<file path="src/rtl/dice_pkg.sv">
// Shared definitions for the two-player dice turn controller: state codes,
// face width, winner codes and the raw-RNG-to-face mapping.
package dice_pkg;

   localparam int FACE_W = 3;

   typedef logic [2:0] state_t;

   localparam state_t ST_IDLE   = 3'd0;
   localparam state_t ST_WAIT1  = 3'd1;
   localparam state_t ST_ROLL1  = 3'd2;
   localparam state_t ST_LATCH1 = 3'd3;
   localparam state_t ST_WAIT2  = 3'd4;
   localparam state_t ST_ROLL2  = 3'd5;
   localparam state_t ST_LATCH2 = 3'd6;
   localparam state_t ST_DONE   = 3'd7;

   localparam logic [1:0] WIN_NONE = 2'b00;
   localparam logic [1:0] WIN_P1   = 2'b01;
   localparam logic [1:0] WIN_P2   = 2'b10;

   // The 3-bit RNG covers 0..7; 6 and 7 fold back onto faces 1 and 2.
   function automatic logic [FACE_W-1:0] rand_to_face(input logic [FACE_W-1:0] r);
      logic [FACE_W-1:0] folded;
      folded = (r >= 3'd6) ? (r - 3'd6) : r;
      return folded + 3'd1;
   endfunction

endpackage

</file>
<file path="src/rtl/key_edge_sync.sv">
// Two-flop synchronizer for a raw push-button level followed by a
// rising-edge detector; pulse is high for one clk per press.
module key_edge_sync (
   input  logic clk,
   input  logic reset,
   input  logic key,
   output logic pulse
);

   logic meta;
   logic sync;
   logic prev;

   always_ff @(posedge clk or negedge reset) begin
      if (!reset) begin
         meta <= 1'b0;
         sync <= 1'b0;
         prev <= 1'b0;
      end else begin
         meta <= key;
         sync <= meta;
         prev <= sync;
      end
   end

   assign pulse = sync & ~prev;

endmodule

</file>
<file path="src/rtl/dice_turn_ctrl.sv">
// Two-player dice game sequencer: alternating turns, timed RNG runs,
// face latching, saturating score accumulation and winner detection.
// Optional build macro DICE_EXTRA_TURN_EN: a non-winning 6 grants the same
// player another roll instead of passing the turn.
//
// state  | meaning
// IDLE   | after reset, waiting for the first start
// WAIT1  | player 1 to roll, waiting for req1
// ROLL1  | player 1 RNG running, counter timing the roll
// LATCH1 | capture player 1 face, update score, decide next turn
// WAIT2  | player 2 to roll, waiting for req2
// ROLL2  | player 2 RNG running
// LATCH2 | capture player 2 face, update score, decide next turn
// DONE   | target reached, results held until start
module dice_turn_ctrl
   import dice_pkg::*;
#(
   parameter int TARGET_SCORE = 100,
   parameter int ROLL_CYCLES  = 32,
   parameter int SCORE_W      = 8
) (
   input  logic               clk,
   input  logic               reset,
   input  logic               start,
   input  logic               req1,
   input  logic               req2,
   input  logic [FACE_W-1:0]  rand1,
   input  logic [FACE_W-1:0]  rand2,
   output logic               rng_run1,
   output logic               rng_run2,
   output logic [FACE_W-1:0]  face1,
   output logic [FACE_W-1:0]  face2,
   output logic [SCORE_W-1:0] score1,
   output logic [SCORE_W-1:0] score2,
   output logic               turn,
   output logic               roll_done,
   output logic               end_of_game,
   output logic [1:0]         winner
);

   localparam int CNT_W = (ROLL_CYCLES > 1) ? $clog2(ROLL_CYCLES) : 1;
   localparam logic [CNT_W-1:0]   CNT_LOAD   = CNT_W'(ROLL_CYCLES - 1);
   localparam logic [SCORE_W:0]   TARGET_EXT = (SCORE_W+1)'(TARGET_SCORE);

   logic start_ev;
   logic req1_ev;
   logic req2_ev;

   state_t           state;
   state_t           state_nxt;
   logic [CNT_W-1:0] cnt;
   logic [CNT_W-1:0] cnt_nxt;

   logic [FACE_W-1:0]  rand_sel;
   logic [FACE_W-1:0]  face_new;
   logic [SCORE_W-1:0] score_cur;
   logic [SCORE_W:0]   score_sum;
   logic [SCORE_W-1:0] score_new;
   logic               hit;
   logic               extra;
   logic               clear;

   key_edge_sync u_sync_start (.clk(clk), .reset(reset), .key(start), .pulse(start_ev));
   key_edge_sync u_sync_req1  (.clk(clk), .reset(reset), .key(req1),  .pulse(req1_ev));
   key_edge_sync u_sync_req2  (.clk(clk), .reset(reset), .key(req2),  .pulse(req2_ev));

   assign rand_sel  = (state == ST_LATCH2) ? rand2 : rand1;
   assign score_cur = (state == ST_LATCH2) ? score2 : score1;
   assign face_new  = rand_to_face(rand_sel);
   assign score_sum = {1'b0, score_cur} + {{(SCORE_W+1-FACE_W){1'b0}}, face_new};
   assign score_new = score_sum[SCORE_W] ? {SCORE_W{1'b1}} : score_sum[SCORE_W-1:0];
   assign hit       = ({1'b0, score_new} >= TARGET_EXT);
   assign clear     = start_ev && ((state == ST_IDLE) || (state == ST_DONE));

`ifdef DICE_EXTRA_TURN_EN
   assign extra = (face_new == 3'd6);
`else
   assign extra = 1'b0;
`endif

   always_comb begin
      state_nxt = state;
      cnt_nxt   = cnt;
      case (state)
         ST_IDLE:   if (start_ev) state_nxt = ST_WAIT1;
         ST_WAIT1:  if (req1_ev) begin
                       state_nxt = ST_ROLL1;
                       cnt_nxt   = CNT_LOAD;
                    end
         ST_ROLL1:  if (cnt == '0) state_nxt = ST_LATCH1;
                    else           cnt_nxt   = cnt - CNT_W'(1);
         ST_LATCH1: state_nxt = hit ? ST_DONE : (extra ? ST_WAIT1 : ST_WAIT2);
         ST_WAIT2:  if (req2_ev) begin
                       state_nxt = ST_ROLL2;
                       cnt_nxt   = CNT_LOAD;
                    end
         ST_ROLL2:  if (cnt == '0) state_nxt = ST_LATCH2;
                    else           cnt_nxt   = cnt - CNT_W'(1);
         ST_LATCH2: state_nxt = hit ? ST_DONE : (extra ? ST_WAIT2 : ST_WAIT1);
         ST_DONE:   if (start_ev) state_nxt = ST_WAIT1;
         default:   state_nxt = ST_IDLE;
      endcase
   end

   // Results land on the edge leaving LATCHn, together with roll_done.
   always_ff @(posedge clk or negedge reset) begin
      if (!reset) begin
         state       <= ST_IDLE;
         cnt         <= '0;
         rng_run1    <= 1'b0;
         rng_run2    <= 1'b0;
         face1       <= '0;
         face2       <= '0;
         score1      <= '0;
         score2      <= '0;
         turn        <= 1'b0;
         roll_done   <= 1'b0;
         end_of_game <= 1'b0;
         winner      <= WIN_NONE;
      end else begin
         state       <= state_nxt;
         cnt         <= cnt_nxt;
         rng_run1    <= (state_nxt == ST_ROLL1);
         rng_run2    <= (state_nxt == ST_ROLL2);
         end_of_game <= (state_nxt == ST_DONE);
         roll_done   <= (state == ST_LATCH1) || (state == ST_LATCH2);
         if (clear) begin
            face1  <= '0;
            face2  <= '0;
            score1 <= '0;
            score2 <= '0;
            turn   <= 1'b0;
            winner <= WIN_NONE;
         end
         if (state == ST_LATCH1) begin
            face1  <= face_new;
            score1 <= score_new;
            if (hit)         winner <= WIN_P1;
            else if (!extra) turn   <= 1'b1;
         end
         if (state == ST_LATCH2) begin
            face2  <= face_new;
            score2 <= score_new;
            if (hit)         winner <= WIN_P2;
            else if (!extra) turn   <= 1'b0;
         end
      end
   end

endmodule

</file>
<file path="config.mk">
export PLATFORM = ihp-sg13g2
export DESIGN_NAME = dice_turn_ctrl
export DESIGN_NICKNAME = d
export VERILOG_FILES = /design/src/rtl/dice_pkg.sv /design/src/rtl/key_edge_sync.sv /design/src/rtl/dice_turn_ctrl.sv
export SDC_FILE = /design/constraint.sdc
export NUM_CORES = 1
export LEC_CHECK = 0
export BUFFER_PORTS_ARGS = -buffer_cell sg13g2_buf_4
export CAP_MARGIN = 20
export CELL_PAD_IN_SITES_DETAIL_PLACEMENT = 0
export CELL_PAD_IN_SITES_GLOBAL_PLACEMENT = 1
export CORE_MARGIN = 30
export CORE_UTILIZATION = 49
export CTS_CLUSTER_DIAMETER = 80
export DETAILED_ROUTE_END_ITERATION = 6
export GPL_ROUTABILITY_DRIVEN = 1
export PLACE_DENSITY = 0.95
export SLEW_MARGIN = 30
export SYNTH_ARGS = -nofsm -noshare
export SYNTH_HDL_FRONTEND = slang
export SYNTH_HIERARCHICAL = 1
export SYNTH_SLANG_ARGS = --single-unit
</file>
<file path="constraint.sdc">
create_clock -name clk -period 3.17 [get_ports clk]
set_input_delay 0 -clock clk [delete_from_list [all_inputs] [get_ports clk]]
set_output_delay 0 -clock clk [all_outputs]
set_load 0.1 [all_outputs]
</file>
# == Word-level counts from Yosys, hierarchy flattened ==
# Cells that the tools add are included.
# totals
register_bits,46
latchBits,0
ram_bits,0
romBits,0
output_inout_bits,29
wordCells,89
memories,0
# op_classes
n_addsub,4
n_mul,0
div_mod_pow,0
magnitude_cmp,2
eq_ne,13
n_shift,0
n_mux,32
n_bitwise,6
n_reduce_logical,11
# op_table
op,count
$mux W8,5
$mux W3,11
$pmux W3 S7,1
$eq A3 B3 Y1 const B,6
$mux W5,3
$pmux W5 S3,1
$mux W2,6
$add A8 B3 Y9,1
$eq A3 B2 Y1 const B,3
$ge A8 B7 Y1 const B,1
$ne A2 B2 Y1 const B,3
$logic_not A5 Y1,1
$mux W1,5
$sub A5 B1 Y5 const B,1
$reduce_and A4 Y1,1
$reduce_bool A2 Y1,2
$reduce_or A2 Y1,2
$add A3 B1 Y3 const B,1
$and A1 B1 Y1,3
$eq A3 B1 Y1 const B,1
$ge A3 B3 Y1 const B,1
$logic_not A3 Y1,1
$not A1 Y1,3
$reduce_bool A3 Y1,1
3 further kinds,4

# == Depth between registers and ports, before layout ==
# Gate-level depths: netlist of the first run.
# logic_depth
word_depth,12
ltp_mapped,10
depth_no_buf,7

# == Modules after synthesis ==
# The synthesis of the first run kept the hierarchy.
# by_module_without_submodules
module,n_inst,cells_per_inst,area_per_inst_um2,seq_area_each_um2
dice_turn_ctrl,1,307,4401.2,1812.6
key_edge_sync,3,4,159.7,147.0

# == Worst setup path before layout of the first run ==
# OpenSTA, ideal clock, no wires.
# synth_path
path_kind,reg2reg
start,reg score1[1]
end,reg rng_run1
setup_ps,139
t_arrival_ps,1408
required_time_ps,3031
slack_ps,1623
path_stages_with_launch,8
n_path_buf,0
cell_sequence,dfrbpq_1 > or3_1 > a22oi_1 > and4_1 > nor4_2 > a21o_1 > a221oi_1 > nor4_1
# synth_via
elab_chain_len,7
# synth_lines
item,line_no,source
from (decl),dice_turn_ctrl.sv:33,"output logic [SCORE_W-1:0] score1,"
from (signal assigned),dice_turn_ctrl.sv:137,score1 <= score_new;
$mux W8 *,dice_turn_ctrl.sv:68,assign score_cur = (state == ST_LATCH2) ? score2 : score1;
$add A8 B3 Y9 *,dice_turn_ctrl.sv:70,"assign score_sum = {1'b0, score_cur} + {{(SCORE_W+1-FACE_W){1'b0}}, face_new};"
$mux W8 *,dice_turn_ctrl.sv:71,assign score_new = score_sum[SCORE_W] ? {SCORE_W{1'b1}} : score_sum[SCORE_W-1:0];
$ge A8 B7 Y1 *,dice_turn_ctrl.sv:72,"assign hit = ({1'b0, score_new} >= TARGET_EXT);"
$mux W2 or $mux W3 (tied branches),"dice_turn_ctrl.sv:92, dice_turn_ctrl.sv:99",
$pmux W3 S7 *,dice_turn_ctrl.sv:84,case (state)
$eq A3 B2 Y1 *,dice_turn_ctrl.sv:123,rng_run1 <= (state_nxt == ST_ROLL1);
to (signal assigned),dice_turn_ctrl.sv:123,
to (decl),dice_turn_ctrl.sv:29,"output logic rng_run1,"
# Every way passes the cells marked *; elsewhere a longest branch is shown, timed or not.
# A chain may end at the register's enable or synchronous reset.

# == Worst setup path after layout of the first run ==
# layout_path
start,reg state[1]
end,reg rng_run1
# layout_via
elab_chain_len,11
# layout_lines
item,line_no,source
from (decl),dice_turn_ctrl.sv:49,state_t state;
from (signal assigned),dice_turn_ctrl.sv:121,state <= state_nxt;
$eq A3 B3 Y1,"dice_turn_ctrl.sv:67, dice_turn_ctrl.sv:68, dice_turn_ctrl.sv:84",
$mux W3,dice_turn_ctrl.sv:67,assign rand_sel = (state == ST_LATCH2) ? rand2 : rand1;
$sub A3 B3 Y3 or $ge A3 B3 Y1 (tied branches),dice_pkg.sv:25,folded = (r >= 3'd6) ? (r - 3'd6) : r;
$mux W3,dice_pkg.sv:25,
$add A3 B1 Y3,dice_pkg.sv:26,return folded + 3'd1;
$add A8 B3 Y9,dice_turn_ctrl.sv:70,
$mux W8,dice_turn_ctrl.sv:71,
$ge A8 B7 Y1,dice_turn_ctrl.sv:72,
$mux W2 or $mux W3 (tied branches),"dice_turn_ctrl.sv:92, dice_turn_ctrl.sv:99",
$pmux W3 S7 *,dice_turn_ctrl.sv:84,
$eq A3 B2 Y1 *,dice_turn_ctrl.sv:123,
# Marked as above.

==> results of run 1 <==
## through the flow
stage	utilization	power [W]	setup WS, ps
floorplan	-	0.00198	1620
global placement	0.558	0.00225	1520
detailed placement	0.558	0.00226	1450
CTS	0.582	0.00251	1450
global route	0.582	0.00262	1310
finish	0.582	0.00250	1430
## metal layers
| layer | GRT usage | wire length [um] |
|---|---|---|
| Metal3 | 0.0857 | 4560 |
| Metal2 | 0.123 | 4870 |
| Metal5 | 0 | 0 |
| Metal4 | 0 | 253 |
## cell usage after synthesis
cell type   n
a21o_1     14
a21oi_1    26
a21oi_2     1
a221oi_1    3
a22oi_1    13
and2_1      9
and2_2      1
and3_1      1
and4_1      2
buf_1       9
buf_2       2
buf_4       2
buf_8       2
dfrbpq_1   46
inv_1      19
mux2_1      4
mux2_2      1
nand2_1    34
nand2b_1    8
nand3_1    12
nand3b_1    2
nand4_1     4
nor2_1     18
nor2b_1     8
nor2b_2     5
nor3_1     10
nor4_1      1
nor4_2      2
o21ai_1    38
or2_1       8
or3_1       3
or4_1       3
xnor2_1     6
xor2_1      2
## worst max-delay path, stage by stage (launching register included)
cell      delay (ps)
dfrbpq_1         260
nand3b_1         290
buf_1            200
mux2_2           200
a21o_1           120
a21o_1           110
a21o_1           160
a221oi_1         200
nor4_1            90
## worst min-delay path by stage
| stage | from | endpoint | slack, ps | cells after the start |
|---|---|---|---|---|
| final | rand2[1] | face2[2] | 50 | 4 |
| after global routing | rand2[2] | face2[1] | 40 | 4 |
| after CTS | rand2[1] | face2[2] | 30 | 4 |
| after detailed placement | start | u_sync_start/meta | 90 | 1 |
| after global placement | req2 | u_sync_req2/meta | 90 | 1 |
| after floorplan | req1 | u_sync_req1/meta | 30 | 0 |
## what timing repair did
action	4_1_cts	5_1_grt
endpoints found under the hold margin	13	0
hold buffers	6	0
resized for setup	0	0
## placed cells by master (no fill, tap or decap)
cell type / netlist / routed
a221oi_1: 3 / 3
xor2_1: 2 / 2
or3_1: 3 / 3
a21o_1: 14 / 14
mux2_2: 1 / 1
xnor2_1: 6 / 6
buf_1: 9 / 22
or4_1: 3 / 3
a21oi_2: 1 / 1
and3_1: 1 / 1
dfrbpq_1: 46 / 46
dlygate4sd3_1: 0 / 6
a22oi_1: 13 / 13
a21oi_1: 26 / 26
nand2_1: 34 / 34
and2_1: 9 / 9
and4_1: 2 / 2
nor2b_1: 8 / 8
buf_4: 2 / 48
nor3_1: 10 / 10
nand4_1: 4 / 4
o21ai_1: 38 / 38
nand3_1: 12 / 12
nor2b_2: 5 / 5
mux2_1: 4 / 4
nor2_1: 18 / 18
nor4_2: 2 / 2
and2_2: 1 / 1
nand3b_1: 2 / 2
nor4_1: 1 / 1
or2_1: 8 / 8
nand2b_1: 8 / 8
inv_1: 19 / 21
## cell families after synthesis
family / after synthesis / synth area share
buffers and inverters: 34 / 0.0539
xor gates and xnor gates: 8 / 0.0238
muxes: 5 / 0.0190
AOI/OAI and AO/OA: 95 / 0.196
DFF: 46 / 0.462
and+or+nand+nor: 131 / 0.245
## area by class of cell
class | instances | area [um^2] | area share
multi-input cells | 239 | 2360 | 0.416
clock buffers | 9 | 131 | 0.0230
clock inverters | 2 | 10.9 | 0.00191
flip-flops and latches | 46 | 2250 | 0.396
repair buffers | 67 | 824 | 0.145
inverters | 19 | 103 | 0.0182
## sequential cells by signal (all words and copies together), names as in the netlist
name	flops
u_sync_req2/meta	1
state	3
u_sync_req1/prev	1
end_of_game	1
score2	8
turn	1
rng_run1	1
face1	3
u_sync_start/meta	1
u_sync_req2/sync	1
u_sync_start/prev	1
u_sync_req2/prev	1
score1	8
u_sync_start/sync	1
face2	3
roll_done	1
winner	2
cnt	5
u_sync_req1/sync	1
u_sync_req1/meta	1
rng_run2	1
## power breakdown
group          switching [W]  internal (W)  total, W
sequential          0.000115       0.00101   0.00112
combinational       0.000771      0.000365   0.00114
clock               0.000131      0.000106  0.000238
==> results.cfg, run 1 <==
[yosys]
synth_area_per_cell_um2 = 15.3
synth.yosys.seq_area_share = 0.462
yosys_warnings = 6
synth_top_area_share = 0.462
synth.distinct_cells = 34
post-synth-top-area-cell = dfrbpq_1
mappedNetlistArea_mm2 = 0.00488
synthesis.instances = 319
synth.net_count = 330
ys_top_cells_by_area = dfrbpq_1, o21ai_1, nand2_1
synth.ff_latch_count = 46

[layout]
finalNetCount = 393
layout.cell_area.non_filler_mm2 = 0.00569
count_of_filler_cells_inserted_in_the_layout = 548
layout-drive-gt1-share = 0.152
finish.cell_count_without_fillers = 382
syn_to_final_growth_pct = 16.5
antenna-diode-count = 0

[power]
power_density_normalized_to_cell_area_mw_per_mm2 = 439
irDropWorstVdd_mv = 4.24
cellLeakagePower_nw = 286

[clock_network]
ctsRootBufferMaster = buf_4
cts_buffer_depth = 2
clkSlewWorstSetupHoldPaths_ps = 50
clock_tree.htree_level_count = 3
cts_tree = done
tritoncts.num_buffers = 9
postCtsSetupBuffers = 0
clock_insertion_delay_at_the_later_pin_of_the_skew_report_ps = 240
cts.sinks = 46

[placed_design]
gp_congestion = 0.509
placed_cell_area_mm2 = 0.00545
place.detailed.hpwl_um = 7520
io_buffers = 39
placedCellCount = 365

[timing]
timing_worst_slew_pin_value_ps = 345
period_utilisation_layout = 0.549
fmax_mhz = 575
drv_fanout = 0
rsz0062_at_grt = no
setup_violations = 0
finalWorstPathRequiredPeriod_ps = 1740
hold_viol = 0
timing.max_slew.rel_slack = 0.862
skew_ps = 8.01
setup_total_negative_slack_ps = 0
report.final.slew_viol_count = 0
hold-worst-slack_ps = 47.6

[grt]
grt_pass1_wl_um = 15100
antenna_violations_before_repair = 0
first_global_vias = 2431
grt_max_degree = 9
gr-usage-all-layers = 0.0511
grt_overflow_total = 0

[worst_hold_path]
min_path_type = primary input to flip-flop

[detailed_routing]
via_count = 2409
drt-initial-drc-count = 139
drc = 0
wire_per_inst_um = 25.3
routed_wirelength_um = 9680
firstDrtPassIters = 4
avgViaCountPerCell = 6.31
ant_nets = 0

[floorplanning]
initial_utilization = 0.500
floorplan.rows = 26
die_w_um = 160
tapcell.inserted = 0
io_pins = 40
die_height_um = 160
placeableCoreArea_mm2 = 0.00977
total_die_area_mm2 = 0.0255

[setup_path]
critical_path_class = flip-flop to flip-flop
worstRegToRegCells = 8
r2r_setup_slack_ps = 1430
crit_path_start = state[1]
cp-endpoint = rng_run1
rr_endpoint = rng_run1
startpoint_of_the_most_critical_register_to_register_path = state[1]
setup.worst_path.end_class = flip-flop
crit_path_start_kind = flip-flop
crit_required_ps = 3290
critPathArrivalTime_ps = 1860
critical_path.max_fanout = 7

[run_status]
outcome = complete, no violations

[run]
cap_violations = 0
Note: power is estimated with default switching activity, not from simulation.
==> inputs of run 2 (changes only) <==
CORE_UTILIZATION = 46   (was 49)
PLACE_DENSITY = 0.93   (was 0.95)
clock period = 1.8 ns   (was 3.17 ns; I/O delays follow)
==> results.cfg, run 2 (synthesis gave the netlist of run 1 again) <==
[run]
cap_violations = 0

[grt]
grt_pass1_wl_um = 15600
antenna_violations_before_repair = 0
first_global_vias = 2573
gr-usage-all-layers = 0.0509
grt_max_degree = 9
grt_overflow_total = 0

[timing]
hold_viol = 0
skew_ps = 4.44
period_utilisation_layout = 0.904
setup_total_negative_slack_ps = 0
setup_violations = 0
timing.max_slew.rel_slack = 0.870
finalWorstPathRequiredPeriod_ps = 1630
fmax_mhz = 614
rsz0062_at_grt = no
drv_fanout = 0
timing_worst_slew_pin_value_ps = 325
report.final.slew_viol_count = 0

[setup_path]
setup.worst_path.end_class = flip-flop
worstRegToRegCells = 8
critPathArrivalTime_ps = 1700
crit_path_start_kind = flip-flop
critical_path.max_fanout = 8
crit_required_ps = 1870
critical_path_class = flip-flop to flip-flop

[detailed_routing]
via_count = 2456
drt-initial-drc-count = 168
avgViaCountPerCell = 6.38
drc = 0
detailroute.wirelength.metal4_um = 332
firstDrtPassIters = 4
ant_nets = 0
wl_metal3_um = 4300
wire_per_inst_um = 25.5
routed_wirelength_um = 9820
wl_metal2_um = 5160

[placed_design]
io_buffers = 39
place.detailed.hpwl_um = 7710
placedCellCount = 368
gp_congestion = 0.498

[floorplanning]
initial_utilization = 0.466
tapcell.inserted = 0
floorplan.rows = 27
io_pins = 40
total_die_area_mm2 = 0.0266
placeableCoreArea_mm2 = 0.0105
die_height_um = 163
die_w_um = 163

[clock_network]
cts.sinks = 46
postCtsResizedCells = 0
clock_tree.htree_level_count = 3
cts_hold_buf = 6
cts_tree = done
ctsRootBufferMaster = buf_4
clock_insertion_delay_at_the_later_pin_of_the_skew_report_ps = 230
cts_buffer_depth = 2
clkSlewWorstSetupHoldPaths_ps = 50
postCtsSetupBuffers = 0
tritoncts.num_buffers = 9

[layout]
antenna-diode-count = 0
finish.cell_count_without_fillers = 385
finalNetCount = 396
layout_top_registers = score1 x8, score2 x8, cnt x5
postLayoutCoreUtil = 0.545
layout-drive-gt1-share = 0.153
final_common_cell = buf_4
syn_to_final_growth_pct = 17.1
mostFrequentLayoutCells = buf_4, dfrbpq_1, o21ai_1

[power]
cellLeakagePower_nw = 327
power_density_normalized_to_cell_area_mw_per_mm2 = 769
irDropWorstVdd_mv = 6.06

[run_status]
outcome = complete, no violations

[worst_hold_path]
whs_path_depth = 4
min_path_type = primary input to flip-flop
## run 2: cell count changes in the layout (fill, tap and decap cells not counted), sizes merged
cell	delta
buf	+3
## run 2: path summary, 6_finish.rpt
check	from	to	slack, ps
max in group asynchronous	reset	score1[7]	910
worst min register to register	u_sync_start/meta	u_sync_start/sync	200
worst max-delay path	state[1]	rng_run1	170
worst max register to register	state[1]	rng_run1	170
min in group asynchronous	reset	cnt[2]	350
worst min-delay path	rand1[1]	face1[2]	60
## run 2: through the flow
| stage | total power (W) | setup slack, ps | hold slack, ps | cell area, um^2 |
|---|---|---|---|---|
| after global placement | 0.00396 | 337 | 92.1 | 5480 |
| after detailed placement | 0.00400 | 216 | 92.3 | 5480 |
| after global routing | 0.00463 | 68.3 | 70.0 | 5720 |
| final | 0.00439 | 173 | 61.7 | 5720 |
| after CTS | 0.00442 | 192 | 38.2 | 5720 |
| after floorplan | 0.00350 | 253 | 32.2 | 4880 |
## run 2: layout make-up
class	count	area [um^2]
fill	611	4770
sequential	46	2250
multi-input combinational	239	2360
inverter	19	103
clock inverter	2	10.9
timing repair buffer	70	853
clock buffer	9	131
## run 2: where the power goes
group          total (W)  internal (W)  switching, W
Clock           0.000402      0.000187      0.000215
Combinational    0.00202      0.000649       0.00138
Sequential       0.00197       0.00178      0.000189
Total            0.00439       0.00261       0.00178
## run 2: critical path, stage by stage, from the launching register on
cell and delay (ps):
dfrbpq_1 240, nand3b_1 160, buf_1 170, buf_1 120, and4_1 100, nor4_2 180
a21o_1 180, a221oi_1 130, nor4_1 190
## run 2: per-layer routing
metal	track usage	vias to the layer above	share of wire
Metal5	0	-	0.0023
Metal1	-	1282	-
Metal4	0.000341	2	0.034
Metal2	0.128	1110	0.53
Metal3	0.0806	62	0.44
